===== src/rtl/l2_flush_walker.sv =====
// L2 flush sequencer: walks every set/way, issues writeback/invalidate commands to the
// eviction path and drives the flush/MSHR status-register triggers.
module l2_flush_walker #(
   parameter int SET_BITS     = 8,
   parameter int WAY_BITS     = 3,
   parameter int N_MSHR       = 16,
   parameter int MSHR_BITS_P1 = 5
) (
   input  logic                    clk,
   input  logic                    rst,
   input  logic                    flush_req_valid,
   output logic                    flush_req_ready,
   input  logic                    flush_req_inv,
   input  logic                    ongoing_flush,
   input  logic [SET_BITS:0]       flush_set,
   input  logic [WAY_BITS:0]       flush_way,
   input  logic [MSHR_BITS_P1-1:0] mshr_cnt,
   output logic                    set_ongoing_flush,
   output logic                    clr_ongoing_flush,
   output logic                    clr_flush_set,
   output logic                    incr_flush_set,
   output logic                    clr_flush_way,
   output logic                    incr_flush_way,
   output logic                    lookup_valid,
   output logic [SET_BITS-1:0]     lookup_set,
   output logic [WAY_BITS-1:0]     lookup_way,
   input  logic                    lookup_rsp_valid,
   input  logic                    lookup_line_valid,
   input  logic                    lookup_dirty,
   output logic                    evict_valid,
   input  logic                    evict_ready,
   output logic [SET_BITS-1:0]     evict_set,
   output logic [WAY_BITS-1:0]     evict_way,
   output logic                    evict_wb,
   output logic                    evict_inv,
   output logic                    flush_busy,
   output logic                    flush_done
);

   typedef enum logic [2:0] {IDLE, INIT, LOOKUP, WAIT_RSP, EVICT, NEXT, DRAIN} state_t;

   state_t state;
   logic   inv_q;
   logic   need_wb;
   logic   need_inv;
   logic   evict_hold;
   logic   next_clr_way;
   logic   accept;
   logic   way_last;
   logic   set_last;
   logic   mshr_free;
   logic   rsp_evict;
   logic   evict_fire;
   logic   leave_line;

   assign flush_req_ready = (state == IDLE) && !ongoing_flush;
   assign accept          = rst && flush_req_valid && flush_req_ready;
   assign way_last        = &flush_way[WAY_BITS-1:0];
   assign set_last        = &flush_set[SET_BITS-1:0];
   assign mshr_free       = (mshr_cnt == MSHR_BITS_P1'(N_MSHR));
   assign rsp_evict       = lookup_line_valid && (lookup_dirty || inv_q);

   // Once raised, evict_valid is held even if the MSHR count drops back to zero.
   assign evict_valid = (state == EVICT) && ((mshr_cnt != '0) || evict_hold);
   assign evict_fire  = evict_valid && evict_ready;
   assign leave_line  = ((state == WAIT_RSP) && lookup_rsp_valid && !rsp_evict) || evict_fire;

   assign lookup_set = lookup_valid ? flush_set[SET_BITS-1:0] : '0;
   assign lookup_way = lookup_valid ? flush_way[WAY_BITS-1:0] : '0;
   assign evict_set  = (state == EVICT) ? flush_set[SET_BITS-1:0] : '0;
   assign evict_way  = (state == EVICT) ? flush_way[WAY_BITS-1:0] : '0;
   assign evict_wb   = (state == EVICT) && need_wb;
   assign evict_inv  = (state == EVICT) && need_inv;

   // Accept and drain-complete pulses must land in the same cycle as their qualifying input.
   assign set_ongoing_flush = accept;
   assign clr_flush_set     = accept;
   assign clr_flush_way     = accept || next_clr_way;
   assign flush_done        = (state == DRAIN) && mshr_free;
   assign clr_ongoing_flush = flush_done;
   assign flush_busy        = (state != IDLE);

   always_ff @(posedge clk or negedge rst) begin
      if (!rst) begin
         state          <= IDLE;
         inv_q          <= 1'b0;
         need_wb        <= 1'b0;
         need_inv       <= 1'b0;
         evict_hold     <= 1'b0;
         lookup_valid   <= 1'b0;
         next_clr_way   <= 1'b0;
         incr_flush_way <= 1'b0;
         incr_flush_set <= 1'b0;
      end else begin
         lookup_valid   <= 1'b0;
         // Counter stepping is decided on leaving a line, so the pulse is out during NEXT.
         incr_flush_way <= leave_line && !way_last;
         incr_flush_set <= leave_line && way_last;
         next_clr_way   <= leave_line && way_last;
         evict_hold     <= evict_valid && !evict_ready;
         case (state)
            IDLE: begin
               if (accept) begin
                  inv_q <= flush_req_inv;
                  state <= INIT;
               end
            end
            INIT: begin
               state        <= LOOKUP;
               lookup_valid <= 1'b1;
            end
            LOOKUP: state <= WAIT_RSP;
            WAIT_RSP: begin
               if (lookup_rsp_valid) begin
                  need_wb  <= lookup_line_valid && lookup_dirty;
                  need_inv <= lookup_line_valid && inv_q;
                  state    <= rsp_evict ? EVICT : NEXT;
               end
            end
            EVICT: begin
               if (evict_fire) state <= NEXT;
            end
            NEXT: begin
               if (way_last && set_last) begin
                  state <= DRAIN;
               end else begin
                  state        <= LOOKUP;
                  lookup_valid <= 1'b1;
               end
            end
            DRAIN: begin
               if (mshr_free) state <= IDLE;
            end
            default: state <= IDLE;
         endcase
      end
   end

endmodule


===== config.mk =====
export PLATFORM = asap7
export DESIGN_NAME = l2_flush_walker
export DESIGN_NICKNAME = d
export VERILOG_FILES = /design/src/rtl/l2_flush_walker.sv
export SDC_FILE = /design/constraint.sdc
export NUM_CORES = 1
export LEC_CHECK = 0
export CORE_MARGIN = 1.5
export CORE_UTILIZATION = 61
export CORNER = BC
export DETAILED_ROUTE_END_ITERATION = 16
export DONT_BUFFER_PORTS = 1
export PLACE_DENSITY = 0.86
export SYNTH_ARGS = -nofsm -noshare
export SYNTH_HDL_FRONTEND = slang
export SYNTH_SLANG_ARGS = --single-unit

===== constraint.sdc =====
# times in ps, capacitances in fF
create_clock -name clk -period 230 [get_ports clk]
set_clock_uncertainty 15 [all_clocks]
set_input_delay 23 -clock clk [delete_from_list [all_inputs] [get_ports clk]]
set_output_delay 23 -clock clk [all_outputs]
set_load 1 [all_outputs]

Word level (Yosys, flattened, before mapping)
Index checks and enable logic that the tools add are counted.
Widths: inputs -> output; s select.
{"block": "totals", "register_bits": 10, "input_bits": 27, "output_inout_bits": 35, "word_cells": 65}
{"block": "classes", "n_eq_ne": 11, "n_mux": 13, "n_reduce_logical": 33}
{"cell": "$mux 3", "count": 7}
{"cell": "$pmux 3 s7", "count": 1}
{"cell": "$logic_and 1x1->1", "count": 17}
{"cell": "$mux 8", "count": 2}
{"cell": "$eq 3x3->1 const B", "count": 3}
{"cell": "$ne 2x2->1 const B", "count": 4}
{"cell": "$reduce_and 8->1", "count": 1}
{"cell": "$eq 3x2->1 const B", "count": 2}
{"cell": "$eq 5x5->1 const B", "count": 1}
{"cell": "$reduce_bool 5->1", "count": 1}
{"cell": "$logic_not 1->1", "count": 4}
{"cell": "$logic_or 1x1->1", "count": 4}
{"cell": "$reduce_and 2->1", "count": 2}
{"cell": "$reduce_and 4->1", "count": 1}
{"cell": "$eq 3x1->1 const B", "count": 1}
{"cell": "$logic_not 3->1", "count": 1}
{"cell": "$reduce_and 3->1", "count": 1}
{"cell": "$reduce_bool 3->1", "count": 1}
{"cell": "$mux 1", "count": 2}
{"cell": "$pmux 1 s2", "count": 1}

Logic depth before layout (Yosys ltp)
{"block": "depth", "ltp_word": 6, "depth_mapped": 6, "mapped_depth_nobuf": 5}

Least setup slack after synthesis
Ideal clock, no wire load.
{"block": "synth_path", "kind": "register -> output", "startpoint": "register state[2]", "endpoint": "output evict_set[0]", "arrival_ps": 141.6, "required_ps": 192.0, "path_slack_ps": 50.4, "stages_incl_launch_ff": 5, "path_buffers": 1, "cell_sequence": "DFFASRHQNx1 > INVx1 > AND3x4 > BUFx2 > AND2x2"}
{"block": "synth_via", "elab_chain_cells": 2}
{"element": "from (decl)", "line": "42", "text": "state_t state;"}
{"element": "from (signal assigned)", "line": "117", "text": "state <= rsp_evict ? EVICT : NEXT;"}
{"element": "$eq 3x3->1", "line": "70", "text": "assign evict_set = (state == EVICT) ? flush_set[SET_BITS-1:0] : '0;"}
{"element": "$mux 8", "line": "70"}
{"element": "to (decl)", "line": "32", "text": "output logic [SET_BITS-1:0] evict_set,"}
No other way between the ends.

Final worst setup path
{"block": "layout_path", "startpoint": "register state[1]", "endpoint": "output evict_set[1]"}
Same word-level chain as after synthesis.

==> out/qor.yml <==
logic_synthesis:
  ys_warn_count: 1
  ys_seq_area_frac: 0.323
  synth_seq_cells: 10
  syn_inst: 101
  avgSynthCellArea_um2: 0.116
  syn_area_um2: 11.7
  ys_types: 24
detailed_routing:
  vias_per_cell: 6.48
  drcViolationCount: 0
  drt_iter0_markers: 7
  first_pass_iters: 4
  drt_wl_total_um: 316
  num_vias: 991
  ant_nets: 0
  detail_route.wl_per_cell_um: 2.07
power:
  p_leak_nw: 7.58
  power_density_nw_per_um2: 28700
  irDropWorstVdd_mv: 11.5
  total_power_mw: 0.400
worst_setup_path:
  crit_fanout: 17
  critical_path.slowest_cell: "DFFASRHQNx1"
  slowest_delay_ps: 65
  cp-end-kind: "primary output"
  crit_chain: "AND3x4, AND2x2"
  crit_type: "flip-flop to primary output"
  worstPathRequired_ps: 192
  crit_buf_inv: 0
  cp-start-kind: "flip-flop"
  arrival_ps: 159
  path_delay_family: "flip-flops"
global_route:
  grt_pass1_vias: 1029
  grt_usage: 0.0726
  grt_max_degree: 18
  grt-ovfl-total: 0
  grt_pass1_wl_um: 480
clock_tree:
  cts_setup_buffers: 0
  clock-sinks: 10
  cts_tree: "done"
  cts_resized: 0
  numCtsBuffers: 3
  path_clk_slew_ps: 14
  clockBufferDepth: 2
  clk_latency_ps: 28
  htreeDepth: 1
  cts.hold.buffers_added: 14
  cts_root_buf: "BUFx2"
timing:
  finalHoldWorstSlack_ps: 0.980
  fin_crit_sh: 0.858
  hold_violations: 0
  setup_viol: 0
  setup-tns-final_ps: 0
  slew_viol_final: 0
  worst_pin_slew_ps: 61.5
  min_period_ps: 197
  slew_headroom: 0.808
  fmax_mhz: 5070
  rsz0062_at_grt: "false"
die:
  dieArea_um2: 54.6
  fp.dieH_um: 7.39
  rows: 15
  ios: 62
  core_um2: 17.7
  die_w_um: 7.39
  initial_core_util: 0.663
outcome:
  status: "finished, final reports clean"
place:
  dpl-instance-area_um2: 12.7
  dp_hpwl_um: 255
  numPortBuffers: 0
  gp_congestion: 0.509
finish:
  final_common_cell: "AND2x2"
  n_antenna_cell: 0
  layout_common_cells: "AND2x2, INVx1, BUFx2, DFFASRHQNx1, TIEHIx1"
  nNetsFinal: 152
  drive_above_1_share: 0.455
  stdcell_area_um2: 14.0
  fill_cells: 92
  area_growth_pct: 18.9
min_path:
  hold_path.class: "primary input to flip-flop"
flow_run:
  maxCapViolations: 0
-- layer usage --
layer / up-vias / part of all wire / routed length (um) / global-route usage
M7: - / 0 / 0 / 0
M6: 0 / 0 / 0 / 0
M5: 0 / 0.13 / 41 / 0.0429
M4: 48 / 0.14 / 43 / 0.0414
M3: 116 / 0.48 / 153 / 0.154
M2: 467 / 0.25 / 78 / 0.116
M1: 360 / - / - / -
-- worst paths after layout --
kind,startpoint,endpoint,slack (ps),depth (start not counted)
max in group asynchronous,rst,state[2],186,3
hold reg to reg,need_wb,need_wb,34,2
hold / removal,lookup_dirty,need_wb,1,3
setup reg to reg,state[1],state[0],39,5
setup / recovery,state[1],evict_set[1],33,2
min in group asynchronous,rst,state[1],3,3
-- worst register-to-register path, stage delays in order (launching register included) --
cell and delay (ps):
DFFASRHQNx1 65, AND3x4 38, INVx2 8, OAI22x1 13, AOI211x1 18, AO32x1 21
-- state kept, by name, summed over array words and instances (netlist names) --
name            flops
incr_flush_way      1
need_inv            1
incr_flush_set      1
evict_hold          1
need_wb             1
state               3
inv_q               1
lookup_valid        1
-- cell type report --
cell class,count,area (um2),area share
clock buffer,3,0.219,0.0157
multi-input combinational,67,6.72,0.482
timing repair buffer,15,1.11,0.0794
sequential,10,3.79,0.272
inverter,18,0.802,0.0575
tap,30,0.875,0.0627
tie,10,0.437,0.0313
-- synthesized netlist by cell type, drive strengths merged --
| cell | instances | area share |
|---|---|---|
| OR2 | 2 | 0.015 |
| OAI21 | 1 | 0.0099 |
| NOR2 | 2 | 0.015 |
| AO21 | 5 | 0.037 |
| INV | 18 | 0.068 |
| TIEHI | 1 | 0.0037 |
| AO221 | 1 | 0.012 |
| OAI22 | 1 | 0.012 |
| AND3 | 6 | 0.065 |
| OR4 | 2 | 0.017 |
| AND4 | 6 | 0.052 |
| OR3 | 1 | 0.0087 |
| AO32 | 2 | 0.020 |
| NAND2 | 3 | 0.022 |
| BUF | 5 | 0.032 |
| OA211 | 1 | 0.0099 |
| AOI21 | 1 | 0.0099 |
| DFFASRHQN | 10 | 0.32 |
| AOI211 | 2 | 0.030 |
| AND2 | 31 | 0.24 |
-- logic make-up after synthesis --
group | synth area share
AND/OR/NAND/NOR | 0.431
other | 0.00373
AO/OA/AOI/OAI | 0.142
flip-flops | 0.323
buffers and inverters | 0.101
-- report_power, final --
part           leakage (nW)  total, mW  switching [mW]  internal, mW
logic                  6.35      0.239           0.122         0.118
clock network         0.130     0.0392          0.0216        0.0176
registers              1.10      0.121          0.0269        0.0945
total                  7.58      0.400           0.170         0.230
-- through the flow --
| step | utilization | std cells | setup WS, ps |
|---|---|---|---|
| after floorplan | - | 110 | 50.4 |
| after global placement | 0.718 | 136 | 44.9 |
| after detailed placement | 0.718 | 136 | 44.3 |
| after CTS | 0.788 | 153 | 35.7 |
| after global routing | 0.788 | 153 | 28.2 |
| final | 0.788 | 153 | 32.6 |
(Power assumes the default switching activity.)
